$ cat src/rtl/bath_mode_ctrl_if.sv
// bath_mode_ctrl_if: panel-side signal bundle between the bath mode controller and its surroundings.
//   stay               standby-complete flag from the display stage
//   mode_btn/start_btn raw asynchronous pushbuttons, active-high
//   seg_data           displayed digit (always 0..9)
//   normal             run indicator for the downstream tube-enable term
//   heater/fan/light   load enables
//   buzz               completion buzzer
// master drives stay and the buttons; slave is the controller.
interface bath_mode_ctrl_if;
   logic       stay;
   logic       mode_btn;
   logic       start_btn;
   logic [3:0] seg_data;
   logic       normal;
   logic       heater;
   logic       fan;
   logic       light;
   logic       buzz;
   modport master (output stay, mode_btn, start_btn,
                   input  seg_data, normal, heater, fan, light, buzz);
   modport slave  (input  stay, mode_btn, start_btn,
                   output seg_data, normal, heater, fan, light, buzz);
endinterface

$ cat src/rtl/bath_mode_ctrl.sv
// bath_mode_ctrl: debounced two-button mode selector and per-mode countdown timer for the bath heater panel.
//   clk    system clock
//   rst_n  asynchronous active-low reset
//   bus    bath_mode_ctrl_if.slave: stay and raw buttons in; seg_data, normal, loads and buzz out (all registered)
module bath_mode_ctrl #(
   parameter int CLK_HZ   = 50_000_000,
   parameter int DEB_CYC  = 1_000_000,
   parameter int UNIT_SEC = 60,
   parameter int DUR_1    = 5,
   parameter int DUR_2    = 3,
   parameter int DUR_3    = 9,
   parameter int DUR_4    = 2,
   parameter int DONE_SEC = 3
) (
   input logic             clk,
   input logic             rst_n,
   bath_mode_ctrl_if.slave bus
);
   localparam int PW = $clog2(CLK_HZ + 1);
   localparam int DW = $clog2(DEB_CYC + 1);
   localparam int SW = $clog2(UNIT_SEC + 1);
   localparam int CW = $clog2(DONE_SEC + 1);

   typedef enum logic [2:0] {S_OFF, S_SEL, S_RUN, S_PAUSE, S_DONE} state_t;

   state_t          state, nstate;
   logic [PW-1:0]   pre, pre_n;
   logic [SW-1:0]   sec, sec_n;
   logic [CW-1:0]   dcn, dcn_n;
   logic [3:0]      rem, rem_n, seg_n;
   logic [2:0]      mode, mode_n;
   logic            normal_n, heater_n, fan_n, light_n, buzz_n, tick, run_n;
   logic [1:0]      raw, s1, s2, deb, press;
   logic [DW-1:0]   dcnt [2];

   function automatic logic [3:0] dur(input logic [2:0] m);
      return m == 3'd1 ? 4'(DUR_1) : m == 3'd2 ? 4'(DUR_2) : m == 3'd3 ? 4'(DUR_3) : 4'(DUR_4);
   endfunction

   // bit 0 = mode button, bit 1 = start button
   assign raw = {bus.start_btn, bus.mode_btn};

   // press pulses on the cycle the debounced level rises; releases only update the level
   always_ff @(posedge clk or negedge rst_n) begin
      if (!rst_n) begin
         s1      <= '0;
         s2      <= '0;
         deb     <= '0;
         press   <= '0;
         dcnt[0] <= '0;
         dcnt[1] <= '0;
      end else begin
         s1 <= raw;
         s2 <= s1;
         for (int i = 0; i < 2; i++) begin
            press[i] <= 1'b0;
            if (s2[i] == deb[i])
               dcnt[i] <= '0;
            else if (dcnt[i] == DW'(DEB_CYC - 1)) begin
               deb[i]   <= s2[i];
               dcnt[i]  <= '0;
               press[i] <= s2[i];
            end else
               dcnt[i] <= dcnt[i] + 1'b1;
         end
      end
   end

   assign tick = (state == S_RUN || state == S_DONE) && pre == PW'(CLK_HZ - 1);

   always_ff @(posedge clk or negedge rst_n) begin
      if (!rst_n) begin
         state        <= S_OFF;
         pre          <= '0;
         sec          <= '0;
         dcn          <= '0;
         rem          <= '0;
         mode         <= 3'd1;
         bus.seg_data <= '0;
         bus.normal   <= 1'b0;
         bus.heater   <= 1'b0;
         bus.fan      <= 1'b0;
         bus.light    <= 1'b0;
         bus.buzz     <= 1'b0;
      end else begin
         state        <= nstate;
         pre          <= pre_n;
         sec          <= sec_n;
         dcn          <= dcn_n;
         rem          <= rem_n;
         mode         <= mode_n;
         bus.seg_data <= seg_n;
         bus.normal   <= normal_n;
         bus.heater   <= heater_n;
         bus.fan      <= fan_n;
         bus.light    <= light_n;
         bus.buzz     <= buzz_n;
      end
   end

   // counters keep advancing in a RUN cycle that also sees a start press, so the
   // accumulated RUN time is exact; a finishing tick wins over a pause request
   always_comb begin
      nstate = state;
      pre_n  = pre;
      sec_n  = sec;
      dcn_n  = dcn;
      rem_n  = rem;
      mode_n = mode;
      if (state == S_RUN || state == S_DONE)
         pre_n = tick ? '0 : pre + 1'b1;
      case (state)
         S_OFF: begin
            mode_n = 3'd1;
            if (bus.stay)
               nstate = S_SEL;
         end
         S_SEL: begin
            if (press[1]) begin
               nstate = S_RUN;
               rem_n  = dur(mode);
               sec_n  = '0;
               pre_n  = '0;
            end else if (press[0])
               mode_n = mode == 3'd4 ? 3'd1 : mode + 3'd1;
         end
         S_RUN: begin
            if (tick)
               sec_n = sec == SW'(UNIT_SEC - 1) ? '0 : sec + 1'b1;
            if (tick && sec == SW'(UNIT_SEC - 1))
               rem_n = rem - 4'd1;
            if (tick && sec == SW'(UNIT_SEC - 1) && rem == 4'd1) begin
               nstate = S_DONE;
               dcn_n  = '0;
            end else if (press[1])
               nstate = S_PAUSE;
         end
         S_PAUSE: begin
            if (press[1])
               nstate = S_RUN;
            else if (press[0])
               nstate = S_SEL;
         end
         S_DONE: begin
            if (press[1] || press[0])
               nstate = S_SEL;
            else if (tick && dcn == CW'(DONE_SEC - 1))
               nstate = S_SEL;
            else if (tick)
               dcn_n = dcn + 1'b1;
         end
         default: nstate = S_OFF;
      endcase
      if (!bus.stay)
         nstate = S_OFF;
   end

   // outputs are computed from the next-state values so they change on the entering edge
   always_comb begin
      run_n    = nstate == S_RUN;
      seg_n    = nstate == S_SEL ? {1'b0, mode_n} : (nstate == S_RUN || nstate == S_PAUSE) ? rem_n : 4'd0;
      normal_n = run_n;
      heater_n = run_n && (mode_n == 3'd1 || mode_n == 3'd4);
      fan_n    = run_n && mode_n != 3'd3;
      light_n  = run_n && mode_n >= 3'd3;
      buzz_n   = nstate == S_DONE;
   end
endmodule
$ cat src/flat_wrapper.sv
// flat-port wrapper written by rule: the top's interface ports become plain ports
module bath_mode_ctrl_flat 
#(
   parameter int CLK_HZ   = 50_000_000,
   parameter int DEB_CYC  = 1_000_000,
   parameter int UNIT_SEC = 60,
   parameter int DUR_1    = 5,
   parameter int DUR_2    = 3,
   parameter int DUR_3    = 9,
   parameter int DUR_4    = 2,
   parameter int DONE_SEC = 3
)
  (clk, rst_n, bus_stay, bus_mode_btn, bus_start_btn, bus_seg_data, bus_normal, bus_heater, bus_fan, bus_light, bus_buzz);
  bath_mode_ctrl_if bus_i ();
  input logic clk;
  input logic rst_n;
  input wire logic [$bits(bus_i.stay)-1:0] bus_stay;
  input wire logic [$bits(bus_i.mode_btn)-1:0] bus_mode_btn;
  input wire logic [$bits(bus_i.start_btn)-1:0] bus_start_btn;
  output wire logic [$bits(bus_i.seg_data)-1:0] bus_seg_data;
  output wire logic [$bits(bus_i.normal)-1:0] bus_normal;
  output wire logic [$bits(bus_i.heater)-1:0] bus_heater;
  output wire logic [$bits(bus_i.fan)-1:0] bus_fan;
  output wire logic [$bits(bus_i.light)-1:0] bus_light;
  output wire logic [$bits(bus_i.buzz)-1:0] bus_buzz;
  assign bus_i.stay = bus_stay;
  assign bus_i.mode_btn = bus_mode_btn;
  assign bus_i.start_btn = bus_start_btn;
  assign bus_seg_data = bus_i.seg_data;
  assign bus_normal = bus_i.normal;
  assign bus_heater = bus_i.heater;
  assign bus_fan = bus_i.fan;
  assign bus_light = bus_i.light;
  assign bus_buzz = bus_i.buzz;
  bath_mode_ctrl #(.CLK_HZ(CLK_HZ), .DEB_CYC(DEB_CYC), .UNIT_SEC(UNIT_SEC), .DUR_1(DUR_1), .DUR_2(DUR_2), .DUR_3(DUR_3), .DUR_4(DUR_4), .DONE_SEC(DONE_SEC)) u_core (.clk(clk), .rst_n(rst_n), .bus(bus_i));
endmodule
$ cat config.mk
export PLATFORM = asap7
export DESIGN_NAME = bath_mode_ctrl_flat
export DESIGN_NICKNAME = d
export VERILOG_FILES = /design/src/rtl/bath_mode_ctrl_if.sv /design/src/rtl/bath_mode_ctrl.sv /design/src/flat_wrapper.sv
export SDC_FILE = /design/constraint.sdc
export NUM_CORES = 1
export LEC_CHECK = 0
export BUFFER_PORTS_ARGS = -buffer_cell BUFx2_ASAP7_75t_R
export CAP_MARGIN = 0
export CORE_MARGIN = 2
export CORE_UTILIZATION = 43
export CORNER = BC
export CTS_CLUSTER_DIAMETER = 10
export CTS_CLUSTER_SIZE = 12
export DETAILED_ROUTE_END_ITERATION = 16
export MAX_ROUTING_LAYER = M5
export PLACE_DENSITY = 0.65
export SYNTH_ARGS = -nofsm -noshare
export SYNTH_HDL_FRONTEND = slang
export SYNTH_SLANG_ARGS = --single-unit
$ cat constraint.sdc
# times in ps, capacitances in fF
create_clock -name clk -period 345 [get_ports clk]
set_input_delay 69 -clock clk [delete_from_list [all_inputs] [get_ports clk]]
set_output_delay 69 -clock clk [all_outputs]
set_load 2 [all_outputs]
==> impl_metrics.json, run 1 <==
{
  "cts_inserted_buffers": 9,
  "num_io_pins": 14,
  "synth-seq-area-share_pct": 51.4,
  "synth_fa_ha_area_share_pct": 0,
  "drv_cap": 0,
  "cp_cell_sequence": "OR5x2, OR5x1, OR5x1, OR3x2, OR3x2, XNOR2x1, AND2x2",
  "synth_flop_cell": "DFFASRHQNx1",
  "detail-route-antenna-nets": 0,
  "outcome": "finished clean",
  "drive_above_1_share_pct": 19.4,
  "synth_top_cell_by_area": "DFFASRHQNx1",
  "yosys-top-cells-count": "100 x DFFASRHQNx1, 68 x AND3x1, 54 x NAND2x1",
  "synthMostInstantiatedCell": "DFFASRHQNx1",
  "grt.total_usage_pct": 6.47,
  "multiInputGateArea_um2": 33.1,
  "seq_area_um2": 37.9,
  "skew_ps": 3.70,
  "dr_wl_m3_um": 621,
  "grt_first_pass_wirelength_um": 1980,
  "synthTopCellsByArea": "DFFASRHQNx1 51%, AND3x1 8.1%, NAND2x1 6.4%, OR3x1 4.3%, XOR2x2 3.0%",
  "grt_max_degree": 40,
  "wl_um": 1190,
  "core_area_um2": 165,
  "viasPerCell": 6.67,
  "setup_viol": 0,
  "htreeDepth": 3,
  "ctsHoldBuffers": 0,
  "chipWidth_um": 17.1,
  "setup_ws_ps": 46.6,
  "worst_pin_slew_ps": 141,
  "period_share_pct": 86.5,
  "drc": 0,
  "wl_m4_um": 76,
  "slew_headroom_pct": 55.9,
  "synth_cell_types": 32,
  "synth-compound-area-share_pct": 7.31,
  "cts_num_sinks": 100,
  "clk_latency_ps": 50,
  "diodes": 0,
  "crit_slowest_cell": "DFFASRHQNx1",
  "crit_arrival_ps": 336,
  "syn_area_per_cell_um2": 0.151,
  "dieHeight_um": 17.1,
  "cts_tree": "built",
  "nets": 609,
  "placed_cells": 687,
  "slew_violations": 0,
  "dp_hpwl_um": 853,
  "power.density_nw_per_um2": 6630,
  "wl_per_cell_um": 1.69,
  "num_rows": 47,
  "cp_max_fo": 6,
  "drt_first_pass_iters": 4,
  "syn-cell-area_um2": 73.8,
  "crit_type": "flop to flop",
  "grt-ovfl-total": 0,
  "cts_root_buf": "BUFx4",
  "ctsResizeCount": 0,
  "vdd_ir_drop_max_v": 0.00264,
  "start_util_pct": 44.7,
  "p_leak_nw": 37.8,
  "max_stage_delay_ps": 57,
  "hold_viol": 0,
  "synth_simple_gate_area_share_pct": 32.4,
  "fin_cells": 702,
  "dr_total_vias": 4685,
  "synth_cells": 489,
  "routabilityCongestion": 0.615,
  "synth_xor_area_share_pct": 5.24,
  "post_cts.repair.setup_buffers": 0,
  "min_period_ps": 298,
  "ctsLongestPathBuffers": 2,
  "ys_ff_latch": 100,
  "synth_top_area_share_pct": 51.4,
  "fin_setup_tns_ps": 0,
  "post-place-ws_ps": 54.0,
  "n_fill_cell": 824,
  "m2_length_um": 472,
  "grt_pass1_vias": 4296,
  "drtIter0Drc": 170,
  "path_clk_slew_ps": 23,
  "cp-start-kind": "flop",
  "max_freq_ghz": 3.35,
  "syn_to_final_growth_pct": 12.8,
  "synthArstFlopShare_pct": 100,
  "total_power_w": 0.000552,
  "endpoint_kind": "flop",
  "fp.dieArea_um2": 292,
  "synth_comb_area_leader": "simple AND/OR/NAND/NOR gates",
  "hp-class": "input pin to flop",
  "required_ps": 382,
  "rsz0062_at_grt": "false",
  "synth_warnings": 1,
  "port_buffers": 13
}
[kinds of logic (layout without fill, tap and decap cells)]
kind of cell,count (synthesis),after routing
flip-flops,100,100
AO/OA/AOI/OAI,47,47
XOR/XNOR,24,24
AND/OR/NAND/NOR,262,262
other,1,100
buffers and inverters,55,75
[final timing paths]
| kind | from | end | slack (ps) | depth (start not counted) |
|---|---|---|---|---|
| max | u_core.dcnt[0] | u_core.dcnt[19] | 47 | 7 |
| min | bus_start_btn | u_core.s1[1] | 15 | 1 |
| max reg2reg | u_core.dcnt[0] | u_core.dcnt[19] | 47 | 7 |
| min reg2reg | u_core.s1[0] | u_core.s2[0] | 32 | 1 |
| max in group asynchronous | rst_n | u_core.dcnt[19] | 223 | 2 |
| min in group asynchronous | rst_n | u_core.sec[3] | 42 | 1 |
[area by class of cell]
cell class / instances / area share [%]
clock inverter: 5 / 0.876
tie: 100 / 5.25
inverter: 45 / 2.36
sequential: 100 / 45.5
tap: 94 / 3.29
multi-input combinational: 333 / 39.8
clock buffer: 10 / 1.38
timing repair buffer: 15 / 1.49
[placed cells by master, fill, tap and decap left out, types with 9 or more instances in the layout]
cell         instances
AND2x2              23
AND3x1              68
AND4x1              13
AO21x1              11
BUFx2               13
BUFx4                9
DFFASRHQNx1        100
INVx1               45
NAND2x1             54
NOR2x1              16
OAI21x1              9
OR2x2               22
OR3x1               36
OR4x1               11
OR5x1               10
TIEHIx1            100
XNOR2x2              9
XOR2x2              14
[per-stage QoR]
stage	hold WS [ps]	util, %	instance area (µm²)
2_1_floorplan	30.8	-	78.1
3_3_place_gp	31.1	49.3	81.4
3_5_place_dp	31.2	49.3	81.4
4_1_cts	13.0	50.4	83.3
5_1_grt	9.90	50.4	83.3
6_report	14.8	50.4	83.3
[worst max-delay path: cells and delay by family (launching register included)]
kind	cells	cell delay [ps]
flip-flops	1	57
XOR/XNOR	1	9
AND/OR/NAND/NOR	6	217
[where the power goes]
group | switching [W] | leakage [nW] | total, W | internal, W
clock | 0.000158 | 1.32 | 0.000253 | 0.0000946
sequential | 0.00000559 | 10.1 | 0.000258 | 0.000252
combinational | 0.0000292 | 26.3 | 0.0000417 | 0.0000125
total | 0.000193 | 37.8 | 0.000552 | 0.000359
[flip-flops by register name, indices dropped and copies added (netlist names)]
name	count
u_core.bus.heater	1
u_core.dcnt	40
u_core.pre	26
u_core.bus.normal	1
u_core.dcn	2
u_core.s2	2
u_core.sec	6
u_core.deb	2
u_core.bus.fan	1
u_core.state	2
u_core.press	2
u_core.s1	2
u_core.bus.light	1
u_core.bus.buzz	1
u_core.bus.seg_data	4
u_core.rem	4
u_core.mode	3
[per-layer routing]
layer	vias up	share of wire [%]	GRT usage (%)
M4	20	6.4	1.62
M3	190	52	10.0
M7	-	0	-
M6	0	0	-
M2	2674	40	11.3
M1	1801	-	-
M5	0	1.6	1.19
Power figures use the tool's default switching activity.
==> run 2: changes to the inputs <==
--- a/config.mk
+++ b/config.mk
@@ -5,6 +5,7 @@
 export SDC_FILE = /design/constraint.sdc
 export NUM_CORES = 1
 export LEC_CHECK = 0
+export ABC_AREA = 1
 export BUFFER_PORTS_ARGS = -buffer_cell BUFx2_ASAP7_75t_R
 export CAP_MARGIN = 0
 export CORE_MARGIN = 2
==> run 2 against run 1 <==
Net effect: clock skew rose by 0.39 ps; clock power fell by 2%; combinational power rose by 4%; non-clock buffer count rose by 1; synthesized cell count rose by 26%; register-to-register slack improved by 18 ps; design area rose by 12%; via count rose by 13%; largest power group unchanged; count of clock-buffer cells in the layout rose by 2.
==> impl_metrics.json, run 2 <==
{
  "outcome": "finished clean",
  "r2r_setup_slack_ps": 65,
  "synth-compound-area-share_pct": 13.0,
  "synth_simple_gate_area_share_pct": 33.7,
  "drtIter0Drc": 84,
  "dieHeight_um": 18.0,
  "crit_arrival_ps": 316,
  "cts_root_buf": "BUFx4",
  "crit_slowest_cell": "DFFASRHQNx1",
  "synth_cells": 617,
  "synth_cell_types": 38,
  "routabilityCongestion": 0.610,
  "largest_reg_flops": 40,
  "dp_hpwl_um": 1020,
  "cts_inserted_buffers": 9,
  "ctsLongestPathBuffers": 2,
  "clk_latency_ps": 50,
  "reg_top3": "u_core.dcnt x40, u_core.pre x26, u_core.sec x6",
  "nets": 740,
  "ctsResizeCount": 0,
  "fp.dieArea_um2": 323,
  "multiInputGateArea_um2": 39.8,
  "path_clk_slew_ps": 23,
  "wl_per_cell_um": 1.61,
  "top_register": "u_core.dcnt",
  "yosys-top-cells-count": "113 x INVx1, 100 x DFFASRHQNx1, 70 x NOR2x1",
  "cp_max_fo": 9,
  "post_cts.repair.setup_buffers": 0,
  "drc": 0,
  "final_common_cell": "INVx1",
  "slew_violations": 0,
  "syn-cell-area_um2": 83.9,
  "final_cell_mix": "113 x INVx1, 100 x DFFASRHQNx1, 100 x TIEHIx1",
  "worst_pin_slew_ps": 117,
  "detail-route-antenna-nets": 0,
  "synth-seq-area-share_pct": 45.2,
  "grt-ovfl-total": 0,
  "synth_top_cell_by_area": "DFFASRHQNx1",
  "cp_cell_sequence": "INVx3, NAND3x2, AOI21x1, AND4x1, NAND3x1, NOR2x2, NAND2x1, OR2x2, AOI21x1",
  "synth_warnings": 1,
  "cts_num_sinks": 100,
  "power.density_nw_per_um2": 5870,
  "stdcell_area_um2": 93.4,
  "endpoint_kind": "flop",
  "n_fill_cell": 974,
  "wl_um": 1350,
  "whs_endpoint": "u_core.s1[1]",
  "reg2reg_to": "u_core.pre[21]",
  "seq_area_um2": 37.9,
  "port_buffers": 13,
  "drv_cap": 0,
  "max_freq_ghz": 3.57,
  "min_period_ps": 280,
  "r2r_cells": 9,
  "fin_cells": 841,
  "critical_path_buf_inv_count": 1,
  "start_util_pct": 43.9,
  "syn_to_final_growth_pct": 11.3,
  "core_area_um2": 191,
  "period_share_pct": 81.2,
  "synth_fa_ha_area_share_pct": 0,
  "synthTopCellsByArea": "DFFASRHQNx1 45%, NOR2x1 7.3%, NAND2x1 7.2%, INVx1 5.9%, AND3x1 5.6%",
  "p_leak_nw": 42.4,
  "crit_top_cell": "AOI21x1",
  "drive_above_1_share_pct": 15.0,
  "synth_top_area_share_pct": 45.2,
  "ys_ff_latch": 100,
  "placed_cells": 826,
  "min_from": "bus_start_btn",
  "r2r-start": "u_core.state[1]",
  "cts_tree": "built",
  "hp-class": "input pin to flop",
  "num_io_pins": 14,
  "grt_pass1_vias": 5008,
  "grt_first_pass_wirelength_um": 2330,
  "total_power_w": 0.000548,
  "drt_first_pass_iters": 4,
  "fin_setup_tns_ps": 0,
  "grt_max_degree": 46,
  "chipWidth_um": 18.0,
  "rsz0062_at_grt": "false",
  "synthArstFlopShare_pct": 100,
  "max_stage_delay_ps": 63,
  "syn_area_per_cell_um2": 0.136,
  "viasPerCell": 6.32,
  "ctsHoldBuffers": 0,
  "cp_top_family": "simple AND/OR/NAND/NOR gates",
  "cp-start-kind": "flop",
  "synth_xor_area_share_pct": 0.765,
  "whs_path_depth": 1,
  "diodes": 0,
  "dr_total_vias": 5317,
  "htreeDepth": 3,
  "skew_ps": 4.09,
  "synth_comb_area_leader": "simple AND/OR/NAND/NOR gates",
  "synthMostInstantiatedCell": "INVx1",
  "synth_flop_cell": "DFFASRHQNx1",
  "num_rows": 51,
  "slew_headroom_pct": 63.5,
  "grt.total_usage_pct": 6.92,
  "crit_type": "flop to flop",
  "required_ps": 381,
  "vdd_ir_drop_max_v": 0.00246,
  "hold_viol": 0,
  "place_area_um2": 91.7,
  "setup_viol": 0
}
[run 2: cell count changes after synthesis, sizes merged, moves of 17 or more]
| cell | delta |
|---|---|
| NAND3 | +17 |
| INV | +74 |
| NOR2 | +58 |
| OR3 | -39 |
| OR2 | -18 |
[run 2: power breakdown]
group          internal [W]  switching, W
clock network      0.000104      0.000145
registers          0.000251    0.00000480
logic             0.0000107     0.0000325
total              0.000366      0.000182
[run 2: worst register-to-register path: cells and delay by family (launching register included)]
kind | cells | stage delay (ps)
AND/OR/NAND/NOR | 6 | 151
flip-flops | 1 | 63
AO/OA/AOI/OAI | 2 | 35
buffers and inverters | 1 | 17
[run 2: worst max-delay path by stage]
stage	from	to	slack, ps	cells past startpoint
CTS	u_core.state[1]	u_core.pre[21]	70	9
global route	u_core.state[1]	u_core.pre[21]	59	9
floorplan	u_core.state[1]	u_core.pre[21]	93	9
detailed placement	u_core.state[1]	u_core.pre[21]	75	9
global placement	u_core.state[1]	u_core.pre[21]	79	9
finish	u_core.state[1]	u_core.pre[21]	65	9
[run 2: area by class of cell]
| cell class | count | area share [%] |
|---|---|---|
| tie | 100 | 4.69 |
| clock buffer | 12 | 1.50 |
| clock inverter | 3 | 0.266 |
| multi-input combinational | 389 | 42.7 |
| sequential | 100 | 40.6 |
| timing repair buffer | 16 | 1.36 |
| inverter | 119 | 5.72 |
| tap | 102 | 3.19 |
[run 2: cells by family (layout without fill, tap and decap cells)]
logic type / Yosys count / after routing
AND/OR/NAND/NOR: 286 / 286
buffers and inverters: 127 / 150
flip-flops: 100 / 100
AO/OA/AOI/OAI: 99 / 99
XOR/XNOR: 4 / 4
other: 1 / 100
[run 2: through the flow]
stage                     hold slack [ps]  setup WS, ps  utilization (%)
after floorplan                      30.8          93.3                -
after global placement               32.5          78.8             48.0
after detailed placement             32.0          74.7             48.0
after CTS                            13.7          70.1             48.9
after global routing                 11.7          59.5             48.9
final                                15.1          64.9             48.9
[run 2: layer usage]
metal	routed length (µm)	global-route usage (%)
M4	80	1.65
M3	690	10.9
M6	0	-
M2	564	12.3
M7	0	-
M5	15	0.972
==> run 3: changes to the inputs <==
--- a/config.mk
+++ b/config.mk
@@ -15,7 +15,7 @@
 export CTS_CLUSTER_SIZE = 12
 export DETAILED_ROUTE_END_ITERATION = 16
 export MAX_ROUTING_LAYER = M5
-export PLACE_DENSITY = 0.65
+export PLACE_DENSITY = 0.67
 export SYNTH_ARGS = -nofsm -noshare
 export SYNTH_HDL_FRONTEND = slang
 export SYNTH_SLANG_ARGS = --single-unit
==> constraint.sdc (replaced) <==
# times in ps, capacitances in fF
create_clock -name clk -period 235 [get_ports clk]
set_input_delay 47 -clock clk [delete_from_list [all_inputs] [get_ports clk]]
set_output_delay 47 -clock clk [all_outputs]
set_load 2 [all_outputs]
==> run 3 against run 2 <==
Net effect: clock power increased by 69%; die area unchanged; design area increased by 6.3%; combinational power increased by 67%; sequential power increased by 46%; global-route usage increased by 0.096 points; fmax increased by 22%; routed wire length increased by 1.6%; power increased by 58%; non-clock buffer count increased by 55; worst hold slack got worse by 10 ps; first-iteration DRC count increased by 14%; largest power group is now clock.
==> impl_metrics.json, run 3 (synthesis results as in run 2) <==
{
  "grt_first_pass_wirelength_um": 2380,
  "wl_per_cell_um": 1.53,
  "hold_viol": 0,
  "top_register": "u_core.dcnt",
  "nets": 795,
  "viasPerCell": 6.23,
  "start_util_pct": 43.9,
  "final_cell_mix": "113 x INVx1, 100 x DFFASRHQNx1, 100 x TIEHIx1",
  "max_freq_ghz": 4.34,
  "grt_pass1_vias": 5327,
  "drc": 0,
  "post-place-ws_ps": 2.52,
  "wl_um": 1370,
  "worst_pin_slew_ps": 140,
  "num_rows": 51,
  "port_buffers": 13,
  "endpoint_kind": "flop",
  "required_ps": 272,
  "setup_viol": 0,
  "drive_above_1_share_pct": 22.3,
  "reg_top3": "u_core.dcnt x40, u_core.pre x26, u_core.sec x6",
  "chipWidth_um": 18.0,
  "slew_headroom_pct": 56.4,
  "ctsLongestPathBuffers": 2,
  "clk_latency_ps": 50,
  "hp-class": "input pin to flop",
  "core_area_um2": 191,
  "syn_to_final_growth_pct": 18.3,
  "rsz0062_at_grt": "true",
  "crit_top_cell": "NAND2x1",
  "crit_type": "flop to flop",
  "cts_inserted_buffers": 9,
  "cp_cell_sequence": "NAND2x2, INVx1, NAND2x1, NOR2x1, NAND2x1, NOR3x2, NAND3x2, NAND2x1, AOI21x1, BUFx3, OAI21x1, NAND2x1",
  "critical_path_buf_inv_count": 2,
  "total_power_w": 0.000867,
  "cp_top_family": "simple AND/OR/NAND/NOR gates",
  "placed_cells": 863,
  "detail-route-antenna-nets": 0,
  "final_common_cell": "INVx1",
  "outcome": "finished clean",
  "period_share_pct": 98.0,
  "cts_num_sinks": 100,
  "grt-ovfl-total": 0,
  "dr_total_vias": 5588,
  "path_clk_slew_ps": 22,
  "p_leak_nw": 50.2,
  "cp-start-kind": "flop",
  "drv_cap": 0,
  "fp.dieArea_um2": 323,
  "routabilityCongestion": 0.631,
  "cp_max_fo": 4,
  "diodes": 0,
  "fin_cells": 897,
  "slew_violations": 0,
  "drtIter0Drc": 96,
  "min_period_ps": 230,
  "grt_max_degree": 71,
  "num_io_pins": 14,
  "drt_first_pass_iters": 3,
  "vdd_ir_drop_max_v": 0.00505,
  "cts_root_buf": "BUFx4",
  "htreeDepth": 3,
  "skew_ps": 4.11,
  "cts_tree": "built",
  "crit_slowest_cell": "DFFASRHQNx1",
  "setup_ws_ps": 4.70,
  "largest_reg_flops": 40,
  "power.density_nw_per_um2": 8740,
  "dp_hpwl_um": 1070,
  "timing.hold.ws_ps": 5.15,
  "dieHeight_um": 18.0,
  "crit_arrival_ps": 267,
  "max_stage_delay_ps": 52,
  "grt.total_usage_pct": 7.02
}
==> run 3: metrics by stage <==
step | utilization [%] | instance area [µm²] | TNS, ps
6_report | 51.9 | 99.2 | 0
5_1_grt | 51.9 | 99.2 | -6.82
4_1_cts | 51.1 | 97.7 | 0
3_5_place_dp | 49.8 | 95.2 | 0
3_3_place_gp | 49.8 | 95.2 | 0
2_1_floorplan | - | 88.4 | -59.2
==> run 3: final timing paths <==
kind                       slack [ps]          start  depth (start not counted)                endpoint
min in group asynchronous           6          rst_n                          2          u_core.pre[11]
max                                 5  u_core.pre[8]                         12  u_core.bus.seg_data[2]
max reg2reg                         5  u_core.pre[8]                         12  u_core.bus.seg_data[2]
min reg2reg                        31   u_core.s1[1]                          1            u_core.s2[1]
max in group asynchronous         176          rst_n                          2          u_core.mode[0]
min                                 5   bus_mode_btn                          2            u_core.s1[0]
==> run 3: routing by layer <==
layer  vias up  wire length [µm]  GRT usage [%]
M7           -                 0              -
M6           0                 0              -
M5           0                19          0.984
M4          22                92           1.70
M3         181               724           11.4
M2        3162               536           12.0
M1        2223                 -              -
==> run 3: final cells by class <==
cell class	instances	area, µm²
inverter	119	5.34
clock buffer	12	1.62
clock inverter	4	0.627
timing repair buffer	71	6.04
tap	102	2.97
sequential	100	37.9
tie	100	4.37
fill	993	91.9
multi-input combinational	389	40.3
==> run 3: power by group <==
part           leakage (nW)  internal [W]  switching [W]
Sequential             10.1      0.000368     0.00000460
Combinational          38.4     0.0000213      0.0000509
Clock                  1.70      0.000193       0.000229
==> run 3: what timing repair did <==
| item | CTS | global route |
|---|---|---|
| endpoints found under the setup margin | 3 | 24 |
| hold buffers | 2 | 1 |
| endpoints found under the hold margin | 2 | 1 |
| resized for setup | 1 | 5 |
| pin swaps | 2 | 15 |
| setup buffers | 1 | 14 |
